--- config.mk ---
export PLATFORM = asap7
export DESIGN_NAME = mmu_mem_arbiter
export DESIGN_NICKNAME = d
export VERILOG_FILES = /design/src/rtl/mmu_mem_arbiter_pkg.sv /design/src/rtl/mmu_mem_arbiter_pick3.sv /design/src/rtl/mmu_mem_arbiter.sv
export SDC_FILE = /design/constraint.sdc
export NUM_CORES = 1
export LEC_CHECK = 0
export ABC_CLOCK_PERIOD_IN_PS = 500
export BUFFER_PORTS_ARGS = -buffer_cell BUFx2_ASAP7_75t_R
export CORE_ASPECT_RATIO = 1.5
export CORE_MARGIN = 1.2
export CORE_UTILIZATION = 46
export CORNER = TC
export CTS_BUF_LIST = BUFx16f_ASAP7_75t_R
export DETAILED_ROUTE_END_ITERATION = 8
export HOLD_SLACK_MARGIN = 12.0
export PLACE_DENSITY = 0.94
export SYNTH_ARGS = -nofsm -noshare
export SYNTH_HDL_FRONTEND = slang
export SYNTH_SLANG_ARGS = --single-unit
--- constraint.sdc ---
# times in ps, capacitances in fF
create_clock -name CLK -period 500 [get_ports CLK]
set_clock_uncertainty 15 [all_clocks]
set_input_delay 50 -clock CLK [delete_from_list [all_inputs] [get_ports CLK]]
set_output_delay 50 -clock CLK [all_outputs]
set_load 10 [all_outputs]
--- src/rtl/mmu_mem_arbiter_pkg.sv ---
// Shared encodings for the MMU memory-read arbiter: FSM states, requester ids
// and the round-robin successor helper.
package mmu_mem_arbiter_pkg;

  typedef enum logic {
    S_IDLE = 1'b0,
    S_BUSY = 1'b1
  } state_t;

  localparam logic [1:0] REQ_INST = 2'd0;
  localparam logic [1:0] REQ_DATA = 2'd1;
  localparam logic [1:0] REQ_CORE = 2'd2;
  localparam logic [1:0] REQ_NONE = 2'd3;

  localparam logic [15:0] CNT_MAX = 16'hFFFF;

  // Next requester in the 0 -> 1 -> 2 -> 0 rotation; REQ_NONE maps to 0.
  function automatic logic [1:0] rr_next(input logic [1:0] id);
    logic [1:0] nxt;
    case (id)
      REQ_INST: nxt = REQ_DATA;
      REQ_DATA: nxt = REQ_CORE;
      default:  nxt = REQ_INST;
    endcase
    return nxt;
  endfunction

endpackage

--- src/rtl/mmu_mem_arbiter_pick3.sv ---
// Combinational 3-way round-robin picker: the search starts just after the
// last served requester and wraps around.
module mmu_rr_pick3
  import mmu_mem_arbiter_pkg::*;
(
  input  logic [2:0] req,
  input  logic [1:0] last,
  output logic       valid,
  output logic [1:0] id
);

  logic [1:0] c0;
  logic [1:0] c1;
  logic [1:0] c2;

  always_comb begin
    c0    = rr_next(last);
    c1    = rr_next(c0);
    c2    = rr_next(c1);
    valid = |req;
    id    = REQ_NONE;
    if (req[c2]) id = c2;
    if (req[c1]) id = c1;
    if (req[c0]) id = c0;
  end

endmodule

--- src/rtl/mmu_mem_arbiter.sv ---
// Shares one memory read port between the instruction PTW, data PTW and core
// data read, one outstanding transaction at a time, with cancel and timeout.
module mmu_mem_arbiter
  import mmu_mem_arbiter_pkg::*;
#(
  parameter int unsigned TIMEOUT = 256
) (
  input  logic        CLK,
  input  logic        RST,
  input  logic        REQ0_RDEN,
  input  logic [31:0] REQ0_RADDR,
  output logic        REQ0_RVALID,
  output logic [31:0] REQ0_RDATA,
  input  logic        REQ1_RDEN,
  input  logic [31:0] REQ1_RADDR,
  output logic        REQ1_RVALID,
  output logic [31:0] REQ1_RDATA,
  input  logic        REQ2_RDEN,
  input  logic [31:0] REQ2_RADDR,
  output logic        REQ2_RVALID,
  output logic [31:0] REQ2_RDATA,
  output logic        MEM_RDEN,
  output logic [31:0] MEM_RADDR,
  input  logic [31:0] MEM_ROADDR,
  input  logic        MEM_RVALID,
  input  logic [31:0] MEM_RDATA,
  input  logic        MEM_WAIT,
  output logic [1:0]  GRANT_ID,
  output logic        BUSY,
  output logic        ERR
);

  localparam logic [15:0] CNT_LAST = 16'(TIMEOUT - 1);

  state_t      state;
  state_t      state_nx;
  logic [1:0]  owner;
  logic [1:0]  owner_nx;
  logic [1:0]  last;
  logic [1:0]  last_nx;
  logic [31:0] addr;
  logic [31:0] addr_nx;
  logic [15:0] cnt;

  logic        pick_valid;
  logic [1:0]  pick_id;
  logic [31:0] pick_addr;
  logic        owner_rden;
  logic        active;
  logic        match;
  logic        expire;
  logic        cancel;

  mmu_rr_pick3 u_pick (
    .req   ({REQ2_RDEN, REQ1_RDEN, REQ0_RDEN}),
    .last  (last),
    .valid (pick_valid),
    .id    (pick_id)
  );

  always_comb begin
    case (pick_id)
      REQ_INST: pick_addr = REQ0_RADDR;
      REQ_DATA: pick_addr = REQ1_RADDR;
      default:  pick_addr = REQ2_RADDR;
    endcase
    case (owner)
      REQ_INST: owner_rden = REQ0_RDEN;
      REQ_DATA: owner_rden = REQ1_RDEN;
      REQ_CORE: owner_rden = REQ2_RDEN;
      default:  owner_rden = 1'b0;
    endcase
  end

  // A stalled memory or an asserted reset freezes every transaction decision.
  assign active = RST && (state == S_BUSY) && !MEM_WAIT;
  assign match  = active && MEM_RVALID && (MEM_ROADDR == addr);
  assign expire = active && !match && (cnt >= CNT_LAST);
  assign cancel = active && !match && !expire && !owner_rden;

  always_comb begin
    state_nx = state;
    owner_nx = owner;
    last_nx  = last;
    addr_nx  = addr;
    case (state)
      S_IDLE: begin
        if (pick_valid && !MEM_WAIT) begin
          state_nx = S_BUSY;
          owner_nx = pick_id;
          addr_nx  = pick_addr;
        end
      end
      default: begin
        if (match || expire) begin
          state_nx = S_IDLE;
          owner_nx = REQ_NONE;
          last_nx  = owner;
        end else if (cancel) begin
          state_nx = S_IDLE;
          owner_nx = REQ_NONE;
        end
      end
    endcase
  end

  always_ff @(posedge CLK) begin
    if (!RST) begin
      state <= S_IDLE;
      owner <= REQ_NONE;
      last  <= REQ_CORE;
      addr  <= '0;
      cnt   <= '0;
    end else begin
      state <= state_nx;
      owner <= owner_nx;
      last  <= last_nx;
      addr  <= addr_nx;
      if (state == S_IDLE) cnt <= '0;
      else if (cnt != CNT_MAX) cnt <= cnt + 16'd1;
    end
  end

  assign REQ0_RVALID = match && (owner == REQ_INST);
  assign REQ1_RVALID = match && (owner == REQ_DATA);
  assign REQ2_RVALID = match && (owner == REQ_CORE);
  assign REQ0_RDATA  = REQ0_RVALID ? MEM_RDATA : '0;
  assign REQ1_RDATA  = REQ1_RVALID ? MEM_RDATA : '0;
  assign REQ2_RDATA  = REQ2_RVALID ? MEM_RDATA : '0;

  assign BUSY      = (state == S_BUSY);
  assign MEM_RDEN  = BUSY;
  assign MEM_RADDR = BUSY ? addr : '0;
  assign GRANT_ID  = owner;
  assign ERR       = expire;

endmodule

--- asap7_excerpts/config.mk ---
# Some lines of asap7/config.mk
# The design's config.mk overrides what is set with ?=.
export DONT_USE_CELLS          = *x1p*_ASAP7* *xp*_ASAP7*
export DONT_USE_CELLS          += SDF* ICG*
export IO_PLACER_H             ?= M4
export IO_PLACER_V             ?= M5
export PLACE_DENSITY ?= 0.60
export MIN_ROUTING_LAYER       ?= M2
export MIN_CLK_ROUTING_LAYER   ?= M4
export MAX_ROUTING_LAYER       ?= M7
--- asap7_excerpts/tech.lef ---
# Some lines of asap7/lef/asap7_tech_1x_201209.lef
LAYER M2
  TYPE ROUTING ;
  DIRECTION HORIZONTAL ;
  WIDTH 0.018 ;
  PITCH 0.045 0.036 ;
END M2
LAYER M3
  TYPE ROUTING ;
  DIRECTION VERTICAL ;
  PITCH 0.036 ;
  WIDTH 0.018 ;
END M3
LAYER M4
  TYPE ROUTING ;
  DIRECTION HORIZONTAL ;
  PITCH 0.048 ;
  WIDTH 0.024 ;
END M4
LAYER M5
  TYPE ROUTING ;
  DIRECTION VERTICAL ;
  PITCH 0.048 ;
  WIDTH 0.024 ;
END M5
LAYER M6
  TYPE ROUTING ;
  DIRECTION HORIZONTAL ;
  PITCH 0.064 ;
  WIDTH 0.032 ;
END M6
LAYER M7
  TYPE ROUTING ;
  DIRECTION VERTICAL ;
  PITCH 0.064 ;
  WIDTH 0.032 ;
  TYPE ROUTING ;
  DIRECTION VERTICAL ;
END M7
# Some lines of asap7/lef/asap7sc7p5t_28_R_1x_220121a.lef
SITE asap7sc7p5t
  CLASS CORE ;
  SIZE 0.054 BY 0.270 ;
END asap7sc7p5t
--- asap7_excerpts/setRC.tcl ---
# Some lines of asap7/setRC.tcl
# kohm/um and fF/um, for estimates until the routed wires are extracted.
set_layer_rc -layer M2 -resistance 4.62311E-02 -capacitance 1.84542E-01
set_layer_rc -layer M3 -resistance 3.63251E-02 -capacitance 1.53955E-01
set_layer_rc -layer M4 -resistance 2.03083E-02 -capacitance 1.89434E-01
set_layer_rc -layer M5 -resistance 1.93005E-02 -capacitance 1.71593E-01
set_layer_rc -layer M6 -resistance 1.18619E-02 -capacitance 1.76146E-01
set_layer_rc -layer M7 -resistance 1.25311E-02 -capacitance 1.47030E-01
set_wire_rc -signal -resistance 3.23151E-02 -capacitance 1.73323E-01
set_wire_rc -clock -resistance 5.13971E-02 -capacitance 1.44549E-01
--- asap7_excerpts/cells.lib ---
/* Parts of the Liberty data used for synthesis and timing (excerpt, values as in the source).
   Cells: for some kinds of gate, the type with the most total area after synthesis of run 1. Some
   cells of the worst setup path after layout of run 1 are included. Some of that path's arcs have
   their delay table, in full. Further tables are examples, with their first few index points only.
   All files have the units and conditions of the first. Everything else is left out. */
/* asap7/lib/NLDM/asap7sc7p5t_AO_RVT_TT_nldm_211120.lib.gz */
library (asap7sc7p5t_AO_RVT_TT_nldm_211120) {
  delay_model : table_lookup;
  capacitive_load_unit (1,ff);
  leakage_power_unit : "1pW";
  time_unit : "1ps";
  voltage_unit : "1V";
  nom_temperature : 25;
  nom_voltage : 0.7;
  operating_conditions (PVT_0P7V_25C) {
    process : 1;
    temperature : 25;
    voltage : 0.7;
  }
  cell (AO221x1_ASAP7_75t_R) {
    area : 0.1458;
    leakage_power () {
      value : 116.07;
    }
    pin (Y) {
      direction : output;
      function : "(A1 * A2) + (B1 * B2) + (C)";
    }
    pin (A1) {
      direction : input;
      capacitance : 0.47191;
    }
    pin (A2) {
      direction : input;
      capacitance : 0.437606;
    }
    pin (B1) {
      direction : input;
      capacitance : 0.517836;
    }
    pin (B2) {
      direction : input;
      capacitance : 0.484954;
    }
    pin (C) {
      direction : input;
      capacitance : 0.481658;
    }
  }
}
/* asap7/lib/NLDM/asap7sc7p5t_INVBUF_RVT_TT_nldm_220122.lib.gz */
library (asap7sc7p5t_INVBUF_RVT_TT_nldm_211120) {
  lu_table_template (delay_template_7x7_x1) {
    variable_1 : input_net_transition;
    variable_2 : total_output_net_capacitance;
  }
  cell (BUFx3_ASAP7_75t_R) {
    area : 0.08748;
    pin (Y) {
      direction : output;
      function : "A";
      timing () {
        related_pin : "A";
        timing_sense : positive_unate;
        timing_type : combinational;
        cell_rise (delay_template_7x7_x1) {
          index_1 ("5, 10, 20, 40, 80, 160, 320");
          index_2 ("1.44, 2.88, 5.76, 11.52, 23.04, 46.08, 92.16");
          values ( \
            "15.3359, 17.743, 21.9643, 29.8402, 45.2127, 75.7325, 136.685", \
            "17.108, 19.5031, 23.7218, 31.6066, 46.9681, 77.5072, 138.462", \
            "20.3993, 22.7706, 26.961, 34.7612, 50.1283, 80.6707, 141.619", \
            "25.6271, 28.069, 32.3295, 40.228, 55.5787, 85.9752, 146.954", \
            "32.6833, 35.2581, 39.5581, 47.4627, 62.842, 93.3083, 154.336", \
            "41.9449, 44.8229, 49.3642, 57.2867, 72.6131, 103.187, 164.469", \
            "53.6869, 56.99, 62.0785, 70.2437, 85.4655, 115.86, 176.886" \
          );
        }
      }
    }
    pin (A) {
      direction : input;
      capacitance : 0.62959;
    }
  }
}
/* asap7/lib/NLDM/asap7sc7p5t_OA_RVT_TT_nldm_211120.lib.gz */
library (asap7sc7p5t_OA_RVT_TT_nldm_211120) {
  cell (OA211x2_ASAP7_75t_R) {
    area : 0.11664;
    leakage_power () {
      value : 158.446;
    }
    pin (Y) {
      direction : output;
      function : "(A1 * B * C) + (A2 * B * C)";
    }
    pin (A1) {
      direction : input;
      capacitance : 0.488092;
    }
    pin (A2) {
      direction : input;
      capacitance : 0.516908;
    }
    pin (B) {
      direction : input;
      capacitance : 0.393812;
    }
    pin (C) {
      direction : input;
      capacitance : 0.404454;
    }
  }
}
/* asap7/lib/NLDM/asap7sc7p5t_SEQ_RVT_TT_nldm_220123.lib */
library (asap7sc7p5t_SEQ_RVT_TT_nldm_220123) {
  lu_table_template (delay_template_7x7) {
    variable_1 : input_net_transition;
    variable_2 : total_output_net_capacitance;
  }
  power_lut_template (passive_power_template_7x1) {
    variable_1 : input_transition_time;
  }
  cell (DFFHQNx1_ASAP7_75t_R) {
    area : 0.2916;
    leakage_power () {
      value : 229.737;
    }
    pin (QN) {
      direction : output;
      function : "IQN";
      timing () {
        related_pin : "CLK";
        timing_sense : non_unate;
        timing_type : rising_edge;
        cell_fall (delay_template_7x7) {
          index_1 ("5, 10, 20, 40, 80, 160, 320");
          index_2 ("0.72, 1.44, 2.88, 5.76, 11.52, 23.04, 46.08");
          values ( \
            "45.3965, 50.6291, 58.9449, 71.3712, 92.0028, 130.155, 205.035", \
            "47.1353, 52.3665, 60.6831, 73.1098, 93.7363, 131.906, 206.78", \
            "50.4067, 55.6394, 63.9543, 76.3841, 97.0178, 135.181, 210.049", \
            "56.0443, 61.2689, 69.5821, 82.014, 102.663, 140.816, 215.688", \
            "63.7522, 69.0054, 77.3232, 89.7627, 110.403, 148.556, 223.446", \
            "74.2208, 79.4393, 87.7537, 100.194, 120.85, 159.017, 233.905", \
            "88.24, 93.4425, 101.744, 114.199, 134.848, 173.039, 247.907" \
          );
        }
      }
    }
    pin (CLK) {
      direction : input;
      capacitance : 0.474736;
      internal_power () {
        when : "(!D * !QN)";
        fall_power (passive_power_template_7x1) {
          index_1 ("5, 10, 20");
          values ( \
            "0.573837, 0.570405, 0.564506" \
          );
        }
      }
    }
    pin (D) {
      direction : input;
      capacitance : 0.558822;
    }
    ff (IQN,IQNN) {
      clocked_on : "CLK";
      next_state : "!D";
    }
  }
}
/* asap7/lib/NLDM/asap7sc7p5t_SIMPLE_RVT_TT_nldm_211120.lib.gz */
library (asap7sc7p5t_SIMPLE_RVT_TT_nldm_211120) {
  lu_table_template (delay_template_7x7_x1) {
    variable_1 : input_net_transition;
    variable_2 : total_output_net_capacitance;
  }
  power_lut_template (power_template_7x7_x1) {
    variable_1 : input_transition_time;
    variable_2 : total_output_net_capacitance;
  }
  cell (AND2x2_ASAP7_75t_R) {
    area : 0.08748;
    leakage_power () {
      value : 149.786;
    }
    pin (Y) {
      direction : output;
      function : "(A * B)";
      internal_power () {
        related_pin : "B";
        rise_power (power_template_7x7_x1) {
          index_1 ("5, 10, 20");
          index_2 ("1.44, 2.88");
          values ( \
            "0.175097, 0.183024", \
            "0.171715, 0.179555", \
            "0.165623, 0.170173" \
          );
        }
      }
    }
    pin (A) {
      direction : input;
      capacitance : 0.483326;
    }
    pin (B) {
      direction : input;
      capacitance : 0.526322;
    }
  }
  cell (AND5x2_ASAP7_75t_R) {
    area : 0.2916;
    pin (Y) {
      direction : output;
      function : "(A * B * C * D * E)";
      timing () {
        related_pin : "D";
        timing_sense : positive_unate;
        timing_type : combinational;
        cell_rise (delay_template_7x7_x1) {
          index_1 ("5, 10, 20, 40, 80, 160, 320");
          index_2 ("5.76, 11.52, 23.04, 46.08, 92.16, 184.32, 368.64");
          values ( \
            "49.2721, 62.3555, 86.14, 132.03, 223.256, 405.549, 769.932", \
            "50.6066, 63.732, 87.4916, 133.373, 224.606, 406.901, 771.284", \
            "52.8136, 65.9323, 89.7015, 135.605, 226.823, 409.111, 773.496", \
            "56.3704, 69.4962, 93.258, 139.163, 230.382, 412.673, 777.057", \
            "61.7423, 75.1035, 98.9918, 144.916, 236.151, 418.451, 782.827", \
            "69.3253, 82.8388, 106.963, 153.177, 244.538, 426.771, 791.127", \
            "78.6216, 92.6642, 116.874, 163.169, 254.756, 437.448, 801.614" \
          );
        }
      }
    }
    pin (A) {
      direction : input;
      capacitance : 0.997415;
    }
    pin (B) {
      direction : input;
      capacitance : 0.948971;
    }
    pin (C) {
      direction : input;
      capacitance : 0.977818;
    }
    pin (D) {
      direction : input;
      capacitance : 0.947618;
    }
    pin (E) {
      direction : input;
      capacitance : 0.934934;
    }
  }
}
The excerpt's cells in the synthesized netlist of run 1
{"cell_type": "DFFHQNx1", "n": 53, "area_um2": 15.455}
{"cell_type": "AND2x2", "n": 105, "area_um2": 9.185}
{"cell_type": "OA211x2", "n": 43, "area_um2": 5.016}
{"cell_type": "AO221x1", "n": 32, "area_um2": 4.666}
{"cell_type": "AND5x2", "n": 1, "area_um2": 0.292}
{"cell_type": "other types (30)", "n": 300, "area_um2": 28.577}
{"cell_type": "all cells", "n": 534, "area_um2": 63.190}

Slew, load and delay along the final worst setup path of run 1
Extracted parasitics: loads include the wires, and delays are computed at the effective capacitance, not at the whole load.
{"block": "layout_launch", "kind": "register to output", "launch_clock_arrival_ps": 41.6}
{"cell_type": "DFFHQNx1", "pins": "CLK to QN", "edges": "rise to fall", "input_wire_delay_ps": 0.0, "input_slew_ps": 13.6, "fanout": 3, "output_load_fF": 3.64, "cell_delay_ps": 64.9}
{"cell_type": "XOR2x2", "pins": "A to Y", "edges": "fall to rise", "input_wire_delay_ps": 0.7, "input_slew_ps": 41.2, "fanout": 2, "output_load_fF": 1.48, "cell_delay_ps": 42.5}
{"cell_type": "AND4x1", "pins": "B to Y", "edges": "rise to rise", "input_wire_delay_ps": 0.2, "input_slew_ps": 13.2, "fanout": 1, "output_load_fF": 0.66, "cell_delay_ps": 29.4}
{"cell_type": "AND5x1", "pins": "E to Y", "edges": "rise to rise", "input_wire_delay_ps": 0.1, "input_slew_ps": 13.8, "fanout": 1, "output_load_fF": 1.12, "cell_delay_ps": 43.3}
{"cell_type": "AND5x2", "pins": "D to Y", "edges": "rise to rise", "input_wire_delay_ps": 0.1, "input_slew_ps": 19.8, "fanout": 7, "output_load_fF": 4.80, "cell_delay_ps": 50.2}
{"cell_type": "AND4x2", "pins": "D to Y", "edges": "rise to rise", "input_wire_delay_ps": 1.0, "input_slew_ps": 31.8, "fanout": 33, "output_load_fF": 21.50, "cell_delay_ps": 80.9}
{"cell_type": "AND2x2", "pins": "B to Y", "edges": "rise to rise", "input_wire_delay_ps": 11.3, "input_slew_ps": 117.7, "fanout": 1, "output_load_fF": 1.04, "cell_delay_ps": 39.0}
{"cell_type": "BUFx3", "pins": "A to Y", "edges": "rise to rise", "input_wire_delay_ps": 0.1, "input_slew_ps": 13.3, "fanout": 1, "output_load_fF": 10.34, "cell_delay_ps": 30.4}
{"block": "layout_path_end", "arrival_time_ps": 436.8, "t_required_ps": 435.0, "path_slack_ps": -1.8}

==> results by stage, run 1 <==
Timing:
- The final setup violation count is 2.
- Headroom to the max-slew limit came out at 0.240.
- The maximum clock rate is 1990 MHz.
- The slew at the pin with the worst max-slew slack is 243 ps.
- The worst slack on hold paths is 38.1 ps.
- The final worst-path setup slack is -1.79 ps.
- The number of pins with negative max-slew slack in the final report was 0.
- Of the available clock period, the critical path in the final layout requires 1.00.
- The total count of hold-check failures in the final report is 0.
- The sum of negative setup slack is -2.43 ps.
- Setup repair after global routing could not meet its margin everywhere.
- The worst path in the final design needs a cycle of 502 ps, including I/O delays and setup.

CTS:
- At the later pin of the worst-skew pair, clock insertion delay measures 42 ps.
- The number of buffers between clock root and the deepest sink is 2.
- The clock transition at the register clock pins on the worst setup and hold paths after CTS is 14 ps.
- The hold buffer count at CTS is 0.
- The total number of clock tree sinks is 53.
- The number of buffers added for setup after CTS is 0.
- The number of clock buffers inserted by TritonCTS is 5.
- The buffer cell driving the clock tree root is BUFx16f_ASAP7_75t_R.
- CTS built an H-tree with a depth of 2.
- The clock tree from TritonCTS is built.

Detailed routing:
- For this run, the detailed router's first-pass iteration total came to 4.
- The violation count after the first detailed-route iteration is 245.
- The via count normalized by instance count is 6.92.
- After detailed routing, the average wire length per cell comes to 2.32 microns.
- The number of nets with antenna violations after detailed routing is 0.
- After detailed routing, the total wire length is 2130 microns.
- The via count is 6351.
- The total DRC errors in the routed layout is 0.

Floorplan:
- The floorplan die area is 201 sq um.
- After floorplanning, the core was divided into 52 placement rows.
- The initial utilization of the core area, before any placement, comes to 0.474.
- The I/O pin count is 303.
- The height of the die is 16.8 microns.
- In this run the horizontal extent of the chip is 12.0 microns.
- The region available for standard cell placement spans 133 sq um.

Yosys:
- The yosys synthesis warning count is 1.
- The most used flip-flop cell after synthesis is DFFHQNx1_ASAP7_75t_R.
- Synthesis instantiated 35 different standard cells from the library.
- The synthesized netlist occupies a cell area of 63.2 sq um.
- The average footprint of a synthesized cell is 0.118 sq um.
- The async set-or-reset flop fraction in the synthesized netlist is 0.
- The fraction of the yosys area taken by sequential cells is 0.245.
- The net count after synthesis is 701.
- The cell count after synthesis is 534.
- The number of register bits inferred by synthesis is 53.

Setup path:
- The critical path is of the reg2out type.
- The master of the slowest instance on the critical path is AND4x2_ASAP7_75t_R.
- Data arrives at the worst endpoint at 437 ps.
- The type of origin of the critical path is a register.
- The type of destination of the critical path is an output pin.
- In this design, the stage delay of the slowest critical-path cell is 81 ps.
- Along the worst path, the maximum fanout reaches 33.
- Walking the worst path, the cells encountered are XOR2x2 > AND4x1 > AND5x1 > AND5x2 > AND4x2 > AND2x2 > BUFx3.
- The worst path required time is 435 ps.

Final layout:
- The number of nets at the end of the flow is 980.
- Summing all multi-input logic gate instances after layout gives 42.3 sq um.
- The finished cells cover 89.5 sq um.
- After filler insertion, the fill cell instance count of the layout stands at 699.
- Registers take 15.5 sq um.
- For this run, the number of standard cells in the final layout without fillers is 918.
- The final core utilization is 0.671.
- The repair_antennas step left the layout with diodes totalling 0.
- The layout cell share with drive strength beyond 1 is 0.639.
- Compared with the post-synthesis result, the final layout area differs by 41.7%.

Placement:
- The setup slack after placement is 39.9 ps.
- The number of instances in the placed design is 910.
- The congestion estimate from routability-driven global placement came to 0.627.
- Input and output buffers added on the ports amount to 302.
- The half-perimeter wire length of the detailed placement result is 1740 microns.
- Summing all placed instances gives a cell area of 85.5 sq um.

Power:
- The worst-case IR drop observed on VDD is 3740 uV.
- The analysis attributes to cell leakage a power of 94.1 nW.
- The total power after layout is 0.399 mW.
- Power spread over the standard cell area amounts to 4450 mW/mm^2.

Global routing:
- Entering global routing, the biggest net connects 41 pins.
- The via count of the first global-routing pass came to 6110.
- Summed over all layers, the global routing overflow is 0.
- The global-route usage over all layers is 0.120.
- The first global-routing pass estimated 3070 microns of wire.

Status:
- The run finished, with violations left.
- The final reports fail on negative setup slack.

Worst hold path:
- The class of the worst hold path is reg2reg.

Job:
- The tool flagged a number of max-cap violations equal to 0.
## worst max-delay path: cells and delay by family, from the launching register on
| kind | cells | cell delay [ps] |
|---|---|---|
| flip-flops | 1 | 65 |
| AND/OR/NAND/NOR | 5 | 243 |
| XOR/XNOR | 1 | 43 |
| buffers and inverters | 1 | 30 |
## worst paths after layout
check / startpoint / end / slack, ps / cells past startpoint
setup / recovery: addr[4] / REQ0_RDATA[7] / -2 / 7
setup reg to reg: last[1] / addr[21] / 143 / 6
hold / removal: cnt[7] / cnt[7] / 38 / 1
hold reg to reg: cnt[7] / cnt[7] / 38 / 1
## sequential cells by signal, summed over array words and instances (netlist names)
register,count
BUSY,1
addr,32
cnt,16
GRANT_ID,2
last,2
## cells in the mapped netlist, drive strengths merged, types with 8 or more instances
master	instances	share of area
AND2	107	0.15
DFFHQN	53	0.24
INV	48	0.033
NOR2	43	0.060
OA211	43	0.079
AO21	37	0.051
BUF	37	0.053
AO221	32	0.074
NAND2	14	0.019
XOR2	13	0.033
OR4	12	0.019
XNOR2	12	0.030
AND3	11	0.015
OA21	10	0.016
OR3	9	0.012
OAI21	8	0.015
## layout by cell type (no fill, tap or decap), types with 3 or more instances in the layout
master                synthesis  routed
BUFx2_ASAP7_75t_R            28     238
AND2x2_ASAP7_75t_R          105     105
DFFHQNx1_ASAP7_75t_R         53      52
BUFx3_ASAP7_75t_R             0      48
INVx1_ASAP7_75t_R            47      47
NOR2x1_ASAP7_75t_R           43      43
OA211x2_ASAP7_75t_R          43      43
AO21x1_ASAP7_75t_R           37      37
AO221x1_ASAP7_75t_R          32      32
NAND2x1_ASAP7_75t_R          14      14
XOR2x2_ASAP7_75t_R           13      13
OR4x1_ASAP7_75t_R            12      12
XNOR2x2_ASAP7_75t_R          12      12
BUFx6f_ASAP7_75t_R            9      12
AND3x1_ASAP7_75t_R           11      11
BUFx4f_ASAP7_75t_R            0      11
OA21x2_ASAP7_75t_R           10      10
OR3x1_ASAP7_75t_R             9       9
OAI21x1_ASAP7_75t_R           8       8
OR5x1_ASAP7_75t_R             6       6
OR2x2_ASAP7_75t_R             6       6
AO22x1_ASAP7_75t_R            5       5
BUFx16f_ASAP7_75t_R           0       5
NOR3x1_ASAP7_75t_R            4       4
AND4x2_ASAP7_75t_R            4       4
AOI22x1_ASAP7_75t_R           3       3
AND5x1_ASAP7_75t_R            3       3
NAND3x1_ASAP7_75t_R           3       3
## per-layer routing
layer / share of wire / global-route usage / wire length [microns]
M7: 0 / 0 / 0
M4: 0.13 / 0.0455 / 275
M2: 0.30 / 0.235 / 646
M6: 0 / 0 / 0
M5: 0.12 / 0.0821 / 248
M3: 0.45 / 0.229 / 958
## kinds of logic after synthesis
kind of cell    Yosys count  share of synthesized area
buf+inv                  85                     0.0865
simple gates            226                      0.336
xor+xnor                 25                     0.0635
compound gates          145                      0.270
flops                    53                      0.245
## power breakdown
group | switching, mW | total [mW] | internal (mW)
combinational | 0.0651 | 0.127 | 0.0616
sequential | 0.0113 | 0.150 | 0.139
clock | 0.0499 | 0.122 | 0.0720
total | 0.126 | 0.399 | 0.272
## timing repair
item,4_1_cts,5_1_grt
pin swaps,1,55
gates resized for setup,63,36
endpoints found under the setup margin,63,64
## cell type report
cell class,instances,area share
Multi-Input combinational cell,396,0.472
Timing Repair Buffer,309,0.275
Sequential cell,53,0.173
Tap cell,104,0.0339
Inverter,48,0.0236
Clock buffer,5,0.0179
Clock inverter,3,0.00505
No activity file was read; power rests on OpenSTA's default activity.
==> inputs of run 2 (changes only) <==
- ABC_CLOCK_PERIOD_IN_PS: 500 -> 580
- CORE_UTILIZATION: 46 -> 49
- PLACE_DENSITY: 0.94 -> 0.95
- clock period: 500 -> 580 ps (I/O delays scaled with it)
==> results by stage, run 2 (synthesis gave the netlist of run 1 again) <==
Setup path:
- The critical path starts at addr[15].
- On the critical path the largest part of the delay comes from simple AND/OR/NAND/NOR gates.
- The type of the setup path with the least slack is reg2out.
- The register-to-register setup slack is 228 ps.
- Walking the worst path, the cells encountered are XOR2x2 > AND4x1 > AND5x1 > AND5x2 > AND4x2 > AND2x2 > BUFx2.
- For this design, the slowest cell found on the critical path is AND4x2_ASAP7_75t_R.
- The capture point of the worst path is REQ2_RDATA[29].
- The buffering stage count on the worst path with inverters included is 1.
- For this run, the slowest stage of the critical path takes 83 ps.
- The worst path required time is 507 ps.
- Along the worst path, the maximum fanout reaches 33.
- The beginning of the worst register-to-register path is last[1].
- The endpoint of the most critical register-to-register path is addr[12].
- The type of destination of the critical path is an output pin.
- STA classifies the critical path startpoint as a register.
- The critical path arrival is 446 ps.
- The critical path crosses 7 cells after its start point.
- The worst register-to-register path has a depth of 6.

Power:
- Of the total power, the share spent switching nets is 0.315.
- Dividing total power by cell area gives a power density of 3910 mW/mm^2.
- The share of total power dissipated in combinational logic is 0.317.
- The internal power of the cells totals 0.233 mW.
- Summed over all nets, the switching power comes to 0.107 mW.
- IR analysis of the VDD net gives a maximum drop of 2250 uV.
- The share of total power dissipated in the clock network is 0.302.
- Summed over all cells, the static leakage comes to 86.1 nW.
- The share of total power dissipated in sequential elements is 0.381.

Timing:
- Measured against its own limit, the worst slew margin works out to 0.279.
- The number of pins with negative max-slew slack in the final report is 0.
- The sum of negative setup slack is 0 ps.
- The final setup violation count is 0.
- For this run, the top clock speed supported by timing is 1930 MHz.
- Dividing the final minimum period by the clock period gives 0.894.
- Setup repair after global routing left no endpoint under its margin.
- The total count of hold-check failures in the final report came to 0.
- The worst slack on hold paths is 39.7 ps.
- The slew at the pin with the worst max-slew slack is 231 ps.
- The final critical-path required period is 519 ps.

Detailed routing:
- The detailed-route wire length per cell is 2.33 microns.
- The via count normalized by instance count is 6.99.
- The violation count after the first detailed-route iteration is 234.
- The number of detailed-routing iterations run before antenna repair is 4.
- The total DRC errors in the routed layout is 0.
- The final route contains 6365 vias.
- In this run the remaining antenna-violating nets after routing total 0.
- Summed over all layers, the routed wires come to 2120 microns.

Worst hold path:
- Along the worst hold path, the cell count comes to 1.
- In this run the worst hold path is classified as reg2reg.

CTS:
- The tree built by TritonCTS fans out to 53 sinks.
- The total number of H-tree levels is 2.
- The clock tree from TritonCTS is built.
- The buffer cell driving the clock tree root is BUFx16f_ASAP7_75t_R.
- Clock latency on the worst-skew pair, taken at its later pin, is 42 ps.
- Buffers inserted to repair hold after CTS numbered 0.
- Buffers inserted during clock tree synthesis total 5.
- Clock-pin slew was measured on the worst setup and hold paths at 12 ps.
- The number of gates given a new drive strength after cts is 0.
- The number of buffers added for setup after CTS is 0.
- The number of buffers between clock root and the deepest sink is 2.

Job:
- The count of maximum capacitance violations is 0.

Final layout:
- The number of nets at the end of the flow is 977.
- The count of antenna diodes in the layout is 0.
- The largest register by flop count is addr.
- Of the cells placed in the final design, the portion with a size suffix greater than 1 is 0.636.
- The library cells used most frequently in the layout, excluding fill and tap cells, are BUFx2_ASAP7_75t_R, AND2x2_ASAP7_75t_R, DFFHQNx1_ASAP7_75t_R.
- The layout-stage area growth over the synthesis result is 37.5%.
- The largest registers in the layout are addr: 32 flops, cnt: 16 flops.
- The most common cell after layout, fill and taps aside is BUFx2_ASAP7_75t_R.
- Counting the fill cells in the layout gives 653.
- The flip-flop count of the largest register, all copies and words added is 32.

Floorplan:
- The floorplan die area is 190 sq um.
- The I/O pin count is 303.
- The height of the die is 16.3 microns.
- The core area is 124 sq um.
- After floorplanning, the core was divided into 50 placement rows.
- The horizontal die dimension is 11.7 microns.
- The starting density of the core is 0.510.

Status:
- The run finished with clean final reports.

Global routing:
- Global routing finished with a remaining overflow of 0.
- The global-route usage over all layers is 0.127.
- Entering global routing, the biggest net connects 41 pins.
- The first global-routing pass estimated 3120 microns of wire.
- The via count of the first global-routing pass is 6034.

Placement:
- After legalization and detailed placement, the total HPWL measured 1730 microns.
- The final weighted congestion in routability-driven placement is 0.573.
- The number of buffer cells added on primary ports is 302.
run 2: per-stage QoR:
| stage | util | std cells | worst slack, ps | instance area, sq um | power [mW] |
|---|---|---|---|---|---|
| 2_1_floorplan | - | 534 | 163 | 63.2 | 0.207 |
| 3_3_place_gp | 0.687 | 903 | 107 | 85.1 | 0.238 |
| 3_5_place_dp | 0.687 | 903 | 105 | 85.1 | 0.239 |
| 4_1_cts | 0.701 | 911 | 67.1 | 86.9 | 0.340 |
| 5_1_grt | 0.701 | 911 | 51.1 | 86.9 | 0.347 |
| 6_report | 0.701 | 911 | 61.2 | 86.9 | 0.340 |
run 2: how the worst min path moves through the flow:
stage,start,to,slack (ps)
floorplan,cnt[7],cnt[7],36
global placement,cnt[7],cnt[7],39
detailed placement,cnt[7],cnt[7],41
CTS,cnt[7],cnt[7],41
global route,cnt[7],cnt[7],42
finish,cnt[7],cnt[7],40
run 2: worst reg2reg max path, delay by kind of cell (launching register included):
family             cells  stage delay (ps)
DFF                    1               64
and+or+nand+nor        2              130
AOI/OAI and AO/OA      4              129
run 2: layout make-up:
cell class	instances	area (sq um)	share of cell area
Multi-Input combinational cell	396	42.3	0.486
Clock buffer	5	1.60	0.0185
Sequential cell	53	15.5	0.178
Inverter	48	2.11	0.0243
Clock inverter	3	0.175	0.00201
Timing Repair Buffer	306	22.4	0.257
Tap cell	100	2.92	0.0336
run 2: per-layer routing:
| layer | vias up | routed length, microns | track usage |
|---|---|---|---|
| M4 | 183 | 246 | 0.0472 |
| M2 | 3181 | 697 | 0.254 |
| M3 | 570 | 957 | 0.250 |
| M7 | - | 0 | 0 |
| M1 | 2431 | - | - |
| M5 | 0 | 220 | 0.0727 |
| M6 | 0 | 0 | 0 |
run 2: power by group through the flow:
| stage | clock network [mW] | logic, mW | registers [mW] |
|---|---|---|---|
| final | 0.103 | 0.108 | 0.130 |
| after global routing | 0.105 | 0.112 | 0.130 |
| after CTS | 0.102 | 0.108 | 0.130 |
| after detailed placement | 0 | 0.107 | 0.132 |
| after global placement | 0 | 0.106 | 0.132 |
| after floorplan | 0 | 0.0761 | 0.130 |
